`src/rtl/adder_subtractor.sv`:
```
// 4-bit signed adder/subtractor with a registered 5-bit result.
// Operands are sign-extended and summed through a 5-cell ripple-carry chain.
module adder_subtractor (
    input  logic       clk,
    input  logic       rst_n,
    input  logic [3:0] a,
    input  logic [3:0] b,
    input  logic       sub,
    output logic [4:0] out
);

    logic [4:0] w_ax;
    logic [4:0] w_bx;
    logic [4:0] w_bop;
    logic [5:0] w_carry;
    logic [4:0] w_sum;
    logic [4:0] r_out;

    // Sign-extend both operands; conditionally invert B for subtraction.
    always_comb begin
        w_ax  = {a[3], a};
        w_bx  = {b[3], b};
        w_bop = w_bx ^ {5{sub}};
    end

    // Carry-in of the chain supplies the +1 of the two's complement negate.
    assign w_carry[0] = sub;

    // Ripple-carry chain of five full-adder cells; final carry-out unused.
    for (genvar gi = 0; gi < 5; gi++) begin : g_fa
        always_comb begin
            w_sum[gi]     = w_ax[gi] ^ w_bop[gi] ^ w_carry[gi];
            w_carry[gi+1] = (w_ax[gi] & w_bop[gi])
                          | (w_carry[gi] & (w_ax[gi] ^ w_bop[gi]));
        end
    end

    // Result register, cleared immediately when reset is asserted.
    always_ff @(posedge clk or negedge rst_n) begin
        if (!rst_n) begin
            r_out <= 5'b00000;
        end else begin
            r_out <= w_sum;
        end
    end

    assign out = r_out;

    logic w_unused;
    assign w_unused = w_carry[5];

endmodule

```
`config.mk`:
```
export PLATFORM = ihp-sg13g2
export DESIGN_NAME = adder_subtractor
export DESIGN_NICKNAME = d
export VERILOG_FILES = /design/src/rtl/adder_subtractor.sv
export SDC_FILE = /design/constraint.sdc
export NUM_CORES = 1
export LEC_CHECK = 0
export CORE_AREA = 25 25 88 91
export DETAILED_ROUTE_END_ITERATION = 10
export DIE_AREA = 0 0 113 116
export DONT_BUFFER_PORTS = 1
export PLACE_DENSITY = 0.41
export SLEW_MARGIN = 20
export SYNTH_ARGS = -nofsm -noshare
export SYNTH_HDL_FRONTEND = slang
export SYNTH_SLANG_ARGS = --single-unit
```
`constraint.sdc`:
```
create_clock -name clk -period 2 [get_ports clk]
set_clock_uncertainty 0.2 [all_clocks]
set_input_delay 0.3 -clock clk [delete_from_list [all_inputs] [get_ports clk]]
set_output_delay 0.3 -clock clk [all_outputs]
set_load 0.05 [all_outputs]
```
==> report_table.html, run 1 <==
<table>
<tr><th>Metric</th><th>Value</th></tr>
<tr><th colspan="2">Outcome</th></tr>
<tr><td>Status</td><td>completed</td></tr>
<tr><th colspan="2">Clock network</th></tr>
<tr><td>Clock buffers created by TritonCTS</td><td>3</td></tr>
<tr><td>CTS HTree Levels</td><td>1</td></tr>
<tr><td>Maximum buffer depth of the clock tree</td><td>2</td></tr>
<tr><td>Cts hold-fix bufs</td><td>0</td></tr>
<tr><td>Post-CTS sizing</td><td>0</td></tr>
<tr><td>Post-CTS setup buffer count</td><td>0</td></tr>
<tr><td># clock sinks</td><td>5</td></tr>
<tr><td>Clock-pin slew on the worst setup and hold paths</td><td>30 ps</td></tr>
<tr><td>Clock Tree Root</td><td>sg13g2_buf_2</td></tr>
<tr><td>Clock tree from TritonCTS</td><td>built</td></tr>
<tr><th colspan="2">Synth</th></tr>
<tr><td>Sequential cell area fraction in the yosys report</td><td>28.60%</td></tr>
<tr><td>Synthesized instance count</td><td>60</td></tr>
<tr><td>Synth Register Bits</td><td>5</td></tr>
<tr><td>Most frequent cells after synthesis</td><td>sg13g2_a21oi_1 (8), sg13g2_dfrbpq_1 (5), sg13g2_xor2_1 (5)</td></tr>
<tr><td>Top cells by area, synth</td><td>sg13g2_dfrbpq_1 (29%), sg13g2_a21oi_1 (8.5%), sg13g2_xor2_1 (8.5%)</td></tr>
<tr><td>Synth Net Count</td><td>between 70 and 80</td></tr>
<tr><td>Top_reg_cell synth</td><td>sg13g2_dfrbpq_1</td></tr>
<tr><td>Share of the synthesized area in the top cell type</td><td>28.60%</td></tr>
<tr><td>Number of distinct library cells after synthesis</td><td>27</td></tr>
<tr><td>Avg Cell Area, Syn</td><td>about 14 sq um</td></tr>
<tr><td>Cell type with the largest total area after synthesis</td><td>sg13g2_dfrbpq_1</td></tr>
<tr><td>Most used standard cell by instance count after synthesis</td><td>sg13g2_a21oi_1</td></tr>
<tr><td>Count of warnings emitted by yosys</td><td>1</td></tr>
<tr><td>Mapped Area</td><td>856.4 sq um</td></tr>
<tr><th colspan="2">Placement</th></tr>
<tr><td>Number of buffers inserted by port buffering</td><td>0</td></tr>
<tr><td>Routability congestion estimate</td><td>0.5025</td></tr>
<tr><td>Post-placement cell count</td><td>59</td></tr>
<tr><td>Area after DPL</td><td>about 850 sq um</td></tr>
<tr><th colspan="2">Finish</th></tr>
<tr><td>Final-layout fill cell count</td><td>~300</td></tr>
<tr><td>Fraction of layout cells with a size suffix above 1</td><td>15.87%</td></tr>
<tr><td>Finished Layout Cells</td><td>between 60 and 70</td></tr>
<tr><td>Area occupied by registers</td><td>between 200 and 250 sq um</td></tr>
<tr><td>Largest register FFs</td><td>5</td></tr>
<tr><td>Post-layout util</td><td>between 20% and 30%</td></tr>
<tr><td>Number of antenna diodes</td><td>0</td></tr>
<tr><td>Count of nets after finishing</td><td>75</td></tr>
<tr><td>Area growth from synthesis to layout</td><td>2.966%</td></tr>
<tr><td>Final standard cell area without fillers</td><td>between 800 and 900 sq um</td></tr>
<tr><td>Area of the multi-input gates</td><td>approximately 590 sq um</td></tr>
<tr><th colspan="2">Worst setup path</th></tr>
<tr><td>Number of buffer and inverter instances along the worst setup path</td><td>0</td></tr>
<tr><td>CP max stage delay</td><td>230 ps</td></tr>
<tr><td>Crit path max-delay family</td><td>simple AND/OR/NAND/NOR gates</td></tr>
<tr><td>WS Path Type</td><td>input port to register</td></tr>
<tr><td>CP max-delay cell</td><td>sg13g2_mux2_2</td></tr>
<tr><td>Data required time of the critical path</td><td>1810 ps</td></tr>
<tr><td>Data arrival time at the worst-slack endpoint</td><td>roughly 1000 ps</td></tr>
<tr><td>Kind of capture point of the worst setup path</td><td>register</td></tr>
<tr><td>Sequence of cells on the critical path</td><td>a21o_1, a21oi_2, nor3_1, mux2_2, nor4_2</td></tr>
<tr><td>Category of the worst setup path launch point</td><td>input port</td></tr>
<tr><td>Critical-path maximum fanout</td><td>7</td></tr>
<tr><td>Critical path startpoint</td><td>a[0]</td></tr>
<tr><th colspan="2">Worst hold path</th></tr>
<tr><td>Path class of the lowest-slack min-delay path</td><td>input port to register</td></tr>
<tr><td>Start point of the worst min-delay path</td><td>a[0]</td></tr>
<tr><th colspan="2">Routing</th></tr>
<tr><td>Number of vias after detailed routing</td><td>396</td></tr>
<tr><td>Vias per cell</td><td>6.286</td></tr>
<tr><td>Highest routed layer</td><td>Metal4</td></tr>
<tr><td>DRC marker count from the first detailed-route iteration</td><td>21</td></tr>
<tr><td>Final routed wire length divided by cell count</td><td>around 27 um</td></tr>
<tr><td>Length of routed Metal3 wiring</td><td>696 um</td></tr>
<tr><td>Metal2 wire length</td><td>approximately 1 mm</td></tr>
<tr><td>DRC violations left</td><td>0</td></tr>
<tr><td>Metal4 WL</td><td>~14 um</td></tr>
<tr><td>Pre-antenna DRT Iters</td><td>4</td></tr>
<tr><td>Overall routed net length</td><td>between 1.5 and 2 mm</td></tr>
<tr><td>Remaining antenna violation count</td><td>0</td></tr>
<tr><th colspan="2">Power and ir drop</th></tr>
<tr><td>Leak pwr</td><td>194.8 nW</td></tr>
<tr><td>Largest voltage drop on the vdd net</td><td>about 330 uV</td></tr>
<tr><td>NetSw</td><td>0.07314 mW</td></tr>
<tr><td>Part of the power in registers</td><td>65.3%</td></tr>
<tr><td>Internal power summed over all cells</td><td>about 0.21 mW</td></tr>
<tr><td>Logic pwr share</td><td>between 10% and 20%</td></tr>
<tr><td>Pwr per Cell Area</td><td>roughly 320 mW/mm^2</td></tr>
<tr><td>Overall Power</td><td>about 0.28 mW</td></tr>
<tr><td>Fraction of power consumed by the clock network</td><td>19.5%</td></tr>
<tr><td>Sw Ratio</td><td>26.01%</td></tr>
<tr><th colspan="2">Timing</th></tr>
<tr><td>Final-report max-slew violation count</td><td>0</td></tr>
<tr><td>Worst-Margin Slew</td><td>222.9 ps</td></tr>
<tr><td>Hold Violations, Final</td><td>0</td></tr>
<tr><td>RSZ-0062 raised after global routing</td><td>false</td></tr>
<tr><td>Final count of negative-setup-slack endpoints</td><td>0</td></tr>
<tr><td>Accumulated negative setup slack</td><td>0 ps</td></tr>
<tr><td>Tcrit/Tclk final</td><td>between 60% and 70%</td></tr>
<tr><td>Max Clock Freq</td><td>just over 0.8 GHz</td></tr>
<tr><td>Time the worst path needs with I/O delays and setup</td><td>roughly 1200 ps</td></tr>
<tr><td>Max-fanout violation count</td><td>0</td></tr>
<tr><td>Rel. slew slack</td><td>91.11%</td></tr>
<tr><th colspan="2">Global route</th></tr>
<tr><td>Global-route wire length before repair</td><td>between 2 and 3 mm</td></tr>
<tr><td>Total global-route track usage</td><td>~1.9%</td></tr>
<tr><td>Aggregate global routing overflow</td><td>0</td></tr>
<tr><td>Pin count of the biggest net entering global routing</td><td>16</td></tr>
<tr><td>Number of antenna violations at the first check in global routing</td><td>0</td></tr>
<tr><td>Via count of the first global-routing pass</td><td>between 400 and 500</td></tr>
<tr><th colspan="2">Floorplanning</th></tr>
<tr><td>Core Rows</td><td>17</td></tr>
<tr><td>Die ar.</td><td>about 0.013 sq mm</td></tr>
<tr><td>IO Pins</td><td>16</td></tr>
<tr><td>Placeable core region</td><td>about 0.0040 sq mm</td></tr>
<tr><td>Chip width</td><td>approximately 110 um</td></tr>
<tr><td>Initial cell density of the core</td><td>approximately a fifth</td></tr>
<tr><td>Tap Count</td><td>0</td></tr>
<tr><td>Chip height</td><td>116 um</td></tr>
<tr><th colspan="2">Job</th></tr>
<tr><td>Number of max-cap violations</td><td>0</td></tr>
</table>
through the flow:
stage	hold slack [ps]	setup WS (ps)
3_3_place_gp	192.9	623.7
5_1_grt	44.47	726.9
3_5_place_dp	199.5	626.2
4_1_cts	48.16	775.6
2_1_floorplan	173.2	704.5
6_report	42.79	766.6
power by group through the flow:
stage                     combinational, mW  sequential [mW]  clock (mW)
after floorplan                      0.0390            0.183           0
after global placement               0.0431            0.186           0
after detailed placement             0.0431            0.186           0
after CTS                            0.0433            0.185      0.0565
after global routing                 0.0486            0.185      0.0609
final                                0.0429            0.184      0.0547
logic make-up (layout without fill, tap and decap cells):
group	after synthesis	in the layout	synth area share, %
compound gates	15	15	18.01
xor+xnor	8	8	13.56
buf+inv	4	7	2.754
flops	5	5	28.60
mux	2	2	4.449
simple gates	26	26	32.63
metal layers:
metal	up-vias	GRT usage, %
Metal4	0	0
Metal5	-	0
Metal3	5	2.576
Metal2	169	5.380
Metal1	222	-
cell usage in the layout (no fill, tap or decap), drive strengths merged, types with 3 or more instances in the layout:
cell / netlist / routed
buf: 1 / 3
xnor2: 3 / 3
dfrbpq: 5 / 5
xor2: 5 / 5
nor3: 3 / 3
inv: 3 / 4
a21oi: 9 / 9
nand2b: 5 / 5
o21ai: 3 / 3
nand2: 4 / 4
nor4: 3 / 3
path summary, 6_finish.rpt:
check / slack [ps] / depth (start not counted) / endpoint
setup / recovery: 770 / 5 / out[3]
hold / removal: 40 / 1 / out[0]
max in group asynchronous: 1530 / 0 / out[3]
min in group asynchronous: 50 / 0 / out[0]
cell type report:
cell class              instances  area share [%]
clock buffers                   3           3.086
clock inverters                 1          0.6173
inverters                       3           1.852
multi-input cells              51           66.67
flip-flops and latches          5           27.78
No activity file was read; power rests on OpenSTA's default activity.
==> inputs of run 2 (changes only) <==
--- a/config.mk
+++ b/config.mk
@@ -5,11 +5,12 @@
 export SDC_FILE = /design/constraint.sdc
 export NUM_CORES = 1
 export LEC_CHECK = 0
+export ABC_AREA = 1
 export CORE_AREA = 25 25 88 91
 export DETAILED_ROUTE_END_ITERATION = 10
 export DIE_AREA = 0 0 113 116
 export DONT_BUFFER_PORTS = 1
-export PLACE_DENSITY = 0.41
+export PLACE_DENSITY = 0.32
 export SLEW_MARGIN = 20
 export SYNTH_ARGS = -nofsm -noshare
 export SYNTH_HDL_FRONTEND = slang
==> constraint.sdc (replaced) <==
create_clock -name clk -period 1.2 [get_ports clk]
set_clock_uncertainty 0.2 [all_clocks]
set_input_delay 0.18 -clock clk [delete_from_list [all_inputs] [get_ports clk]]
set_output_delay 0.18 -clock clk [all_outputs]
set_load 0.05 [all_outputs]
==> run 2 against run 1 <==
  * Setup slack got worse by 430 ps
  * Largest power group unchanged
  * Final area fell by 31%
  * Largest cell class unchanged
  * Non-clock buffer count is 4 higher
  * Hold slack got worse by 17 ps
==> report_table.html, run 2 <==
<table>
<tr><th>Metric</th><th>Value</th></tr>
<tr><th colspan="2">Outcome</th></tr>
<tr><td>Status</td><td>completed</td></tr>
<tr><th colspan="2">Finish</th></tr>
<tr><td>Largest register FFs</td><td>5 (unchanged)</td></tr>
<tr><td>Commonest cells after routing, fill and taps aside</td><td>sg13g2_nand2_1 (6), sg13g2_xor2_1 (5), sg13g2_dfrbpq_1 (5), sg13g2_inv_1 (4), sg13g2_dlygate4sd3_1 (4)</td></tr>
<tr><td>Area growth from synthesis to layout</td><td>19.22%</td></tr>
<tr><td>Count of nets after finishing</td><td>51 (-32%)</td></tr>
<tr><td>Post-layout util</td><td>15.16% (-6.8 points)</td></tr>
<tr><td>Number of antenna diodes</td><td>0 (unchanged)</td></tr>
<tr><td>Commonest non-fill, non-tap cell in the layout</td><td>sg13g2_nand2_1</td></tr>
<tr><td>Fraction of layout cells with a size suffix above 1</td><td>15.38% (-0.49 points)</td></tr>
<tr><td>Finished Layout Cells</td><td>39 (-38%)</td></tr>
<tr><th colspan="2">Power and ir drop</th></tr>
<tr><td>Part of the power in registers</td><td>68.1% (+2.8 points)</td></tr>
<tr><td>NetSw</td><td>0.1289 mW (+76%)</td></tr>
<tr><td>Leak pwr</td><td>212.9 nW (+9.3%)</td></tr>
<tr><td>Sw Ratio</td><td>27.10% (+1.1 points)</td></tr>
<tr><td>Logic pwr share</td><td>12.5% (-2.7 points)</td></tr>
<tr><td>Fraction of power consumed by the clock network</td><td>19.4% (about the same)</td></tr>
<tr><td>Pwr per Cell Area</td><td>782.3 mW/mm^2 (+150%)</td></tr>
<tr><td>Internal power summed over all cells</td><td>0.3464 mW (+67%)</td></tr>
<tr><td>Largest voltage drop on the vdd net</td><td>318.2 uV (-4.0%)</td></tr>
<tr><th colspan="2">Floorplanning</th></tr>
<tr><td>Placeable core region</td><td>0.004010 sq mm (unchanged)</td></tr>
<tr><td>Die ar.</td><td>0.01311 sq mm (unchanged)</td></tr>
<tr><td>Chip height</td><td>116 um (unchanged)</td></tr>
<tr><td>Core Rows</td><td>17 (unchanged)</td></tr>
<tr><td>Tap Count</td><td>0 (unchanged)</td></tr>
<tr><td>IO Pins</td><td>16 (unchanged)</td></tr>
<tr><td>Chip width</td><td>113 um (unchanged)</td></tr>
<tr><td>Initial cell density of the core</td><td>12.71% (-8.6 points)</td></tr>
<tr><th colspan="2">Synth</th></tr>
<tr><td>Synth Register Bits</td><td>5 (unchanged)</td></tr>
<tr><td>Top cells by area, synth</td><td>sg13g2_dfrbpq_1 (48%), sg13g2_xor2_1 (14%), sg13g2_nand2_1 (8.5%)</td></tr>
<tr><td>Post-synthesis share of cell area spent on xor and xnor gates</td><td>22.78% (+9.2 points)</td></tr>
<tr><td>Top_reg_cell synth</td><td>sg13g2_dfrbpq_1</td></tr>
<tr><td>Multiplexer fraction of the synthesized cell area</td><td>0% (-4.4 points)</td></tr>
<tr><td>Compound-gate portion of the synthesized area</td><td>6.406% (-12 points)</td></tr>
<tr><td>Most frequent cells after synthesis</td><td>sg13g2_nand2_1 (6), sg13g2_dfrbpq_1 (5), sg13g2_xor2_1 (5)</td></tr>
<tr><td>Count of warnings emitted by yosys</td><td>1 (unchanged)</td></tr>
<tr><td>Avg Cell Area, Syn</td><td>16.45 sq um (+15%)</td></tr>
<tr><td>Share of the synthesized area in the top cell type</td><td>48.04% (+19 points)</td></tr>
<tr><td>Mapped Area</td><td>509.8 sq um (-40%)</td></tr>
<tr><td>Synth Net Count</td><td>42 (-41%)</td></tr>
<tr><td>Most used standard cell by instance count after synthesis</td><td>sg13g2_nand2_1</td></tr>
<tr><td>Cell type with the largest total area after synthesis</td><td>sg13g2_dfrbpq_1</td></tr>
<tr><td>Number of distinct library cells after synthesis</td><td>11 (-59%)</td></tr>
<tr><td>Sequential cell area fraction in the yosys report</td><td>48.04% (+19 points)</td></tr>
<tr><td>Dominant combinational cell family by area after synthesis</td><td>XOR/XNOR gates</td></tr>
<tr><td>Synthesized instance count</td><td>31 (-48%)</td></tr>
<tr><td>Post-synthesis simple-gate area fraction</td><td>19.57% (-13 points)</td></tr>
<tr><th colspan="2">Clock network</th></tr>
<tr><td>Clock buffers created by TritonCTS</td><td>3 (unchanged)</td></tr>
<tr><td>CTS HTree Levels</td><td>1 (unchanged)</td></tr>
<tr><td>Post-CTS sizing</td><td>0 (unchanged)</td></tr>
<tr><td>Clock Tree Root</td><td>sg13g2_buf_2</td></tr>
<tr><td>Maximum buffer depth of the clock tree</td><td>2 (unchanged)</td></tr>
<tr><td># clock sinks</td><td>5 (unchanged)</td></tr>
<tr><td>Clock tree from TritonCTS</td><td>built</td></tr>
<tr><td>Clock-pin slew on the worst setup and hold paths</td><td>40 ps (about the same)</td></tr>
<tr><th colspan="2">Timing</th></tr>
<tr><td>Worst-Margin Slew</td><td>220.1 ps (-2.837 ps)</td></tr>
<tr><td>Tcrit/Tclk final</td><td>between 70 and 80%</td></tr>
<tr><td>RSZ-0062 raised after global routing</td><td>false</td></tr>
<tr><td>Hold Violations, Final</td><td>0 (unchanged)</td></tr>
<tr><td>Max Clock Freq</td><td>approximately 1.2 GHz</td></tr>
<tr><td>Max-fanout violation count</td><td>0 (unchanged)</td></tr>
<tr><td>Final-report max-slew violation count</td><td>0 (unchanged)</td></tr>
<tr><td>Accumulated negative setup slack</td><td>0 ps (unchanged)</td></tr>
<tr><td>Rel. slew slack</td><td>91.22% (+0.11 points)</td></tr>
<tr><td>Final count of negative-setup-slack endpoints</td><td>0 (unchanged)</td></tr>
<tr><td>Time the worst path needs with I/O delays and setup</td><td>slightly below 900 ps</td></tr>
<tr><th colspan="2">Worst setup path</th></tr>
<tr><td>Data required time of the critical path</td><td>1030 ps (-780 ps)</td></tr>
<tr><td>Number of buffer and inverter instances along the worst setup path</td><td>0 (unchanged)</td></tr>
<tr><td>Category of the worst setup path launch point</td><td>input port</td></tr>
<tr><td>CP max-delay cell</td><td>sg13g2_xor2_1</td></tr>
<tr><td>Crit path max-delay family</td><td>XOR/XNOR gates</td></tr>
<tr><td>Kind of capture point of the worst setup path</td><td>register</td></tr>
<tr><td>Data arrival time at the worst-slack endpoint</td><td>690 ps (-350 ps)</td></tr>
<tr><td>CP max stage delay</td><td>190 ps (-40 ps)</td></tr>
<tr><td>Critical-path maximum fanout</td><td>3 (-4)</td></tr>
<tr><td>WS Path Type</td><td>input port to register</td></tr>
<tr><td>Sequence of cells on the critical path</td><td>xnor2_1, xor2_1, nor2_1, nor2b_2, nand2_2, nand2_1</td></tr>
<tr><th colspan="2">Global route</th></tr>
<tr><td>Aggregate global routing overflow</td><td>0 (unchanged)</td></tr>
<tr><td>Number of antenna violations at the first check in global routing</td><td>0 (unchanged)</td></tr>
<tr><td>Global-route wire length before repair</td><td>1.555 mm (-44%)</td></tr>
<tr><td>Total global-route track usage</td><td>1.237% (-0.68 points)</td></tr>
<tr><td>Via count of the first global-routing pass</td><td>227 (-47%)</td></tr>
<tr><td>Pin count of the biggest net entering global routing</td><td>6 (-10)</td></tr>
<tr><th colspan="2">Routing</th></tr>
<tr><td>DRC violations left</td><td>0 (unchanged)</td></tr>
<tr><td>Final routed wire length divided by cell count</td><td>27.95 um (+2.7%)</td></tr>
<tr><td>Number of vias after detailed routing</td><td>199 (-50%)</td></tr>
<tr><td>Metal4 WL</td><td>0 um (-100%)</td></tr>
<tr><td>Metal2 wire length</td><td>575 um (-43%)</td></tr>
<tr><td>Length of routed Metal3 wiring</td><td>515 um (-26%)</td></tr>
<tr><td>Remaining antenna violation count</td><td>0 (unchanged)</td></tr>
<tr><td>Pre-antenna DRT Iters</td><td>2 (-2)</td></tr>
<tr><td>Highest routed layer</td><td>Metal3</td></tr>
<tr><td>Overall routed net length</td><td>1.090 mm (-36%)</td></tr>
<tr><td>Vias per cell</td><td>5.103 (-19%)</td></tr>
<tr><td>DRC marker count from the first detailed-route iteration</td><td>12 (-43%)</td></tr>
<tr><th colspan="2">Job</th></tr>
<tr><td>Number of max-cap violations</td><td>0 (unchanged)</td></tr>
<tr><th colspan="2">Worst hold path</th></tr>
<tr><td>Start point of the worst min-delay path</td><td>b[3]</td></tr>
<tr><td>Path class of the lowest-slack min-delay path</td><td>input port to register</td></tr>
<tr><td>Capture endpoint of the worst hold path</td><td>out[4]</td></tr>
<tr><td>Instance count along the most critical hold path</td><td>3 (+2)</td></tr>
<tr><th colspan="2">Placement</th></tr>
<tr><td>Number of buffers inserted by port buffering</td><td>0 (unchanged)</td></tr>
<tr><td>Post-placement cell count</td><td>31 (-47%)</td></tr>
<tr><td>Post-detailed-placement half-perimeter wirelength</td><td>around 930 um</td></tr>
<tr><td>Routability congestion estimate</td><td>0.4898 (-2.5%)</td></tr>
</table>
[run 2: cells by family after synthesis]
logic type      after synthesis
compound gates                3
flops                         5
buf+inv                       3
xor+xnor                      8
simple gates                 12
[run 2: how the worst max path moves through the flow]
stage          slack [ps]  endpoint  cells after the start  from
2_1_floorplan         240    out[3]                      6  b[2]
3_3_place_gp          190    out[3]                      7   sub
5_1_grt               290    out[4]                      6  b[2]
6_report              330    out[3]                      6  b[2]
3_5_place_dp          180    out[3]                      6  b[2]
4_1_cts               330    out[3]                      6  b[2]
[run 2: final cells by class]
| class | instances | area [sq um] |
|---|---|---|
| multi-input combinational | 23 | 248.6 |
| timing repair buffer | 4 | 65.32 |
| fill | 303 | 3402 |
| sequential | 5 | 244.9 |
| clock buffer | 3 | 27.22 |
| clock inverter | 1 | 5.443 |
| inverter | 3 | 16.33 |
[run 2: metal layers]
metal	vias up	track usage (%)
Metal1	113	-
Metal3	0	2.016
Metal4	0	0
Metal5	-	0
Metal2	86	3.024
[run 2: power by group through the flow]
stage	Clock, mW	Combinational, mW	Sequential (mW)
floorplan	0	0.0442	0.323
global placement	0	0.0498	0.329
detailed placement	0	0.0503	0.329
CTS	0.0942	0.0608	0.326
global route	0.106	0.0684	0.328
finish	0.0923	0.0595	0.324
[run 2: worst min-delay path: stages]
cell and delay [ps]:
sg13g2_xor2_1 70, sg13g2_nand2_1 40, sg13g2_nand2_1 50
[run 2: through the flow]
stage | power (mW) | worst slack, ps | area, sq um | hold WS [ps]
2_1_floorplan | 0.3673 | 240.6 | 509.8 | 53.19
3_3_place_gp | 0.3784 | 193.1 | 509.8 | 62.28
3_5_place_dp | 0.3790 | 182.2 | 509.8 | 62.27
4_1_cts | 0.4813 | 331.6 | 607.8 | 30.93
5_1_grt | 0.5026 | 285.8 | 607.8 | 46.59
6_report | 0.4755 | 333.4 | 607.8 | 26.01
[run 2: what timing repair did]
| item | 4_1_cts | 5_1_grt |
|---|---|---|
| setup buffers | 0 | 0 |
| hold endpoints to repair | 7 | 0 |
| endpoints found under the setup margin | 0 | 0 |
| hold buffers | 4 | 0 |
==> inputs of run 3 (changes only) <==
--- a/config.mk
+++ b/config.mk
@@ -5,12 +5,12 @@
 export SDC_FILE = /design/constraint.sdc
 export NUM_CORES = 1
 export LEC_CHECK = 0
-export ABC_AREA = 1
+export ABC_AREA = 0
 export CORE_AREA = 25 25 88 91
 export DETAILED_ROUTE_END_ITERATION = 10
 export DIE_AREA = 0 0 113 116
 export DONT_BUFFER_PORTS = 1
-export PLACE_DENSITY = 0.32
+export PLACE_DENSITY = 0.41
 export SLEW_MARGIN = 20
 export SYNTH_ARGS = -nofsm -noshare
 export SYNTH_HDL_FRONTEND = slang
==> constraint.sdc (replaced) <==
create_clock -name clk -period 0.9 [get_ports clk]
set_clock_uncertainty 0.2 [all_clocks]
set_input_delay 0.135 -clock clk [delete_from_list [all_inputs] [get_ports clk]]
set_output_delay 0.135 -clock clk [all_outputs]
set_load 0.05 [all_outputs]
==> run 3 against run 2 <==
  * The flow now finishes with violations (hold timing, setup timing)
  * Clock power increased by 31%
  * Via count increased by 110%
  * Global-route usage up 0.67 points
  * Wire length up 57%
  * Critical path depth shrank 1
  * Sequential share of layout area shrank 17 points
  * Largest power group unchanged
==> report_table.html, run 3 (synthesis results as in run 1) <==
<table>
<tr><th>Metric</th><th>Value</th></tr>
<tr><th colspan="2">Worst hold path</th></tr>
<tr><td>Path class of the lowest-slack min-delay path</td><td>input port to register</td></tr>
<tr><td>Start point of the worst min-delay path</td><td>a[1]</td></tr>
<tr><td>Capture endpoint of the worst hold path</td><td>out[2]</td></tr>
<tr><td>Instance count along the most critical hold path</td><td>2 (-1)</td></tr>
<tr><th colspan="2">Floorplanning</th></tr>
<tr><td>Placeable core region</td><td>0.004010 sq mm (unchanged)</td></tr>
<tr><td>IO Pins</td><td>16 (unchanged)</td></tr>
<tr><td>Core Rows</td><td>17 (unchanged)</td></tr>
<tr><td>Chip width</td><td>113 um (unchanged)</td></tr>
<tr><td>Tap Count</td><td>0 (unchanged)</td></tr>
<tr><td>Chip height</td><td>116 um (unchanged)</td></tr>
<tr><td>Die ar.</td><td>0.01311 sq mm (unchanged)</td></tr>
<tr><td>Initial cell density of the core</td><td>21.36% (+8.6 points)</td></tr>
<tr><th colspan="2">Clock network</th></tr>
<tr><td>Cts hold-fix bufs</td><td>4 (unchanged)</td></tr>
<tr><td>Clock buffers created by TritonCTS</td><td>3 (unchanged)</td></tr>
<tr><td>Clock Tree Root</td><td>sg13g2_buf_2</td></tr>
<tr><td>Maximum buffer depth of the clock tree</td><td>2 (unchanged)</td></tr>
<tr><td>Clock-pin slew on the worst setup and hold paths</td><td>40 ps (about the same)</td></tr>
<tr><td>Clock tree from TritonCTS</td><td>built</td></tr>
<tr><td># clock sinks</td><td>5 (unchanged)</td></tr>
<tr><td>CTS HTree Levels</td><td>1 (unchanged)</td></tr>
<tr><th colspan="2">Placement</th></tr>
<tr><td>Post-detailed-placement half-perimeter wirelength</td><td>1.425 mm (+53%)</td></tr>
<tr><td>Routability congestion estimate</td><td>0.5091 (+3.9%)</td></tr>
<tr><td>Number of buffers inserted by port buffering</td><td>0 (unchanged)</td></tr>
<tr><th colspan="2">Timing</th></tr>
<tr><td>Tcrit/Tclk final</td><td>107.1%</td></tr>
<tr><td>Worst-Margin Slew</td><td>221.0 ps (+0.9751 ps)</td></tr>
<tr><td>Final-report max-slew violation count</td><td>0 (unchanged)</td></tr>
<tr><td>Max-fanout violation count</td><td>0 (unchanged)</td></tr>
<tr><td>Time the worst path needs with I/O delays and setup</td><td>between 900 and 1000 ps</td></tr>
<tr><td>Worst hold-check slack</td><td>-64.49 ps (-90.49 ps)</td></tr>
<tr><td>Fin worst setup slack</td><td>-64.26 ps (-397.6 ps)</td></tr>
<tr><td>Final count of negative-setup-slack endpoints</td><td>2 (+2)</td></tr>
<tr><td>Accumulated negative setup slack</td><td>-94.16 ps (-94.16 ps)</td></tr>
<tr><td>Hold Violations, Final</td><td>4 (+4)</td></tr>
<tr><td>Rel. slew slack</td><td>91.18% (about the same)</td></tr>
<tr><td>RSZ-0062 raised after global routing</td><td>true</td></tr>
<tr><td>Max Clock Freq</td><td>between 1 and 1.5 GHz</td></tr>
<tr><th colspan="2">Finish</th></tr>
<tr><td>Commonest cells after routing, fill and taps aside</td><td>sg13g2_xor2_1 (5), sg13g2_a21oi_1 (5), sg13g2_buf_2 (5), sg13g2_dfrbpq_1 (5), sg13g2_buf_1 (5)</td></tr>
<tr><td>Final-layout fill cell count</td><td>287 (-5.3%)</td></tr>
<tr><td>Area of the multi-input gates</td><td>633.2 sq um (+150%)</td></tr>
<tr><td>Area occupied by registers</td><td>244.9 sq um (unchanged)</td></tr>
<tr><td>Count of nets after finishing</td><td>86 (+69%)</td></tr>
<tr><td>Area growth from synthesis to layout</td><td>22.25%</td></tr>
<tr><td>Largest register FFs</td><td>5 (unchanged)</td></tr>
<tr><td>Number of antenna diodes</td><td>0 (unchanged)</td></tr>
<tr><td>Fraction of layout cells with a size suffix above 1</td><td>24.32% (+8.9 points)</td></tr>
<tr><th colspan="2">Routing</th></tr>
<tr><td>Length of routed Metal3 wiring</td><td>666 um (+29%)</td></tr>
<tr><td>Pre-antenna DRT Iters</td><td>4 (+2)</td></tr>
<tr><td>DRC marker count from the first detailed-route iteration</td><td>19 (+7)</td></tr>
<tr><td>Remaining antenna violation count</td><td>0 (unchanged)</td></tr>
<tr><td>Overall routed net length</td><td>1.714 mm (+57%)</td></tr>
<tr><td>DRC violations left</td><td>0 (unchanged)</td></tr>
<tr><td>Metal2 wire length</td><td>1.048 mm (+82%)</td></tr>
<tr><td>Final routed wire length divided by cell count</td><td>23.16 um (-17%)</td></tr>
<tr><td>Metal4 WL</td><td>0 um (unchanged)</td></tr>
<tr><td>Highest routed layer</td><td>Metal3</td></tr>
<tr><td>Vias per cell</td><td>5.689 (+11%)</td></tr>
<tr><td>Number of vias after detailed routing</td><td>421 (+110%)</td></tr>
<tr><th colspan="2">Outcome</th></tr>
<tr><td>Violated checks</td><td>hold timing, setup timing</td></tr>
<tr><td>Status</td><td>complete, but fails checks</td></tr>
<tr><th colspan="2">Power and ir drop</th></tr>
<tr><td>Overall Power</td><td>0.6566 mW (+38%)</td></tr>
<tr><td>Internal power summed over all cells</td><td>0.4845 mW (+40%)</td></tr>
<tr><td>Fraction of power consumed by the clock network</td><td>18.5% (-0.9 points)</td></tr>
<tr><td>Sw Ratio</td><td>26.19% (-0.92 points)</td></tr>
<tr><td>Largest voltage drop on the vdd net</td><td>723.5 uV (+130%)</td></tr>
<tr><td>Pwr per Cell Area</td><td>627.2 mW/mm^2 (-20%)</td></tr>
<tr><td>Leak pwr</td><td>188.5 nW (-11%)</td></tr>
<tr><td>Logic pwr share</td><td>19.4% (+6.9 points)</td></tr>
<tr><td>NetSw</td><td>0.1720 mW (+33%)</td></tr>
<tr><td>Part of the power in registers</td><td>62.1% (-6.0 points)</td></tr>
<tr><th colspan="2">Global route</th></tr>
<tr><td>Global-route wire length before repair</td><td>2.808 mm (+81%)</td></tr>
<tr><td>Pin count of the biggest net entering global routing</td><td>16 (+10)</td></tr>
<tr><td>Total global-route track usage</td><td>1.910% (+0.67 points)</td></tr>
<tr><td>Number of antenna violations at the first check in global routing</td><td>0 (unchanged)</td></tr>
<tr><td>Via count of the first global-routing pass</td><td>492 (+120%)</td></tr>
<tr><td>Aggregate global routing overflow</td><td>0 (unchanged)</td></tr>
<tr><th colspan="2">Worst setup path</th></tr>
<tr><td>Crit path max-delay family</td><td>simple AND/OR/NAND/NOR gates</td></tr>
<tr><td>Critical path startpoint</td><td>a[0]</td></tr>
<tr><td>Number of buffer and inverter instances along the worst setup path</td><td>0 (unchanged)</td></tr>
<tr><td>CP max stage delay</td><td>190 ps (about the same)</td></tr>
<tr><td>Data required time of the critical path</td><td>710 ps (-320 ps)</td></tr>
<tr><td>Kind of capture point of the worst setup path</td><td>register</td></tr>
<tr><td>WS Path Type</td><td>input port to register</td></tr>
<tr><td>Category of the worst setup path launch point</td><td>input port</td></tr>
<tr><td>CP max-delay cell</td><td>sg13g2_mux2_1</td></tr>
<tr><td>Sequence of cells on the critical path</td><td>nand2b_2, a21oi_1, nor3_2, mux2_1, nor4_2</td></tr>
<tr><td>Critical-path maximum fanout</td><td>7 (+4)</td></tr>
<tr><td>Data arrival time at the worst-slack endpoint</td><td>770 ps (+80 ps)</td></tr>
<tr><th colspan="2">Job</th></tr>
<tr><td>Number of max-cap violations</td><td>0 (unchanged)</td></tr>
</table>
run 3: cell types whose count changed in the layout (fill, tap and decap cells not counted), moves of 2 or more:
cell             previous run  this run
sg13g2_a21oi_2              1         4
sg13g2_a21oi_1              0         5
sg13g2_buf_2                3         5
sg13g2_nand2b_1             2         4
sg13g2_nor3_2               0         3
sg13g2_nand2_1              6         4
sg13g2_buf_1                0         5
sg13g2_nor2b_1              0         2
sg13g2_nand3_1              0         2
sg13g2_a21o_1               0         2
sg13g2_nor4_2               0         3
run 3: worst max path at each step:
| stage | slack (ps) | depth (start not counted) | end |
|---|---|---|---|
| global route | -120 | 5 | out[3] |
| floorplan | -180 | 5 | out[3] |
| detailed placement | -220 | 6 | out[3] |
| CTS | -70 | 5 | out[3] |
| global placement | -240 | 6 | out[3] |
| finish | -60 | 5 | out[3] |
run 3: power by group through the flow:
stage,clock network [mW],registers (mW),logic [mW]
floorplan,0,0.407,0.0898
global placement,0,0.414,0.109
detailed placement,0,0.414,0.108
CTS,0.125,0.411,0.127
global route,0.136,0.412,0.143
finish,0.121,0.408,0.128
run 3: layer usage:
| layer | GRT usage [%] | up-vias |
|---|---|---|
| Metal2 | 5.274 | 177 |
| Metal1 | - | 244 |
| Metal5 | 0 | - |
| Metal4 | 0 | 0 |
| Metal3 | 2.632 | 0 |
run 3: cell type report:
class	count	area share, %
Inverter	3	1.560
Clock buffer	3	2.600
Multi-Input combinational cell	51	60.49
Clock inverter	1	0.5199
Timing Repair Buffer	11	11.44
Sequential cell	5	23.40
run 3: stage by stage:
step | util (%) | cell area, sq um | hold slack, ps | cells | worst slack (ps)
after detailed placement | 22.94 | 919.9 | 25.91 | 66 | -223.8
final | 26.11 | 1047 | -64.49 | 74 | -64.26
after global placement | 22.94 | 919.9 | 32.56 | 66 | -235.2
after CTS | 25.93 | 1040 | -57.44 | 74 | -69.75
after floorplan | - | 876.4 | 8.192 | 60 | -181.4
after global routing | 26.11 | 1047 | -49.68 | 74 | -120.8
run 3: what timing repair did:
| action | CTS | global route |
|---|---|---|
| endpoints found under the hold margin | 10 | 4 |
| pin swaps | 2 | 3 |
| gates cloned | 0 | 0 |
| setup buffers | 0 | 0 |
| endpoints found under the setup margin | 2 | 3 |
| resized for setup | 2 | 2 |
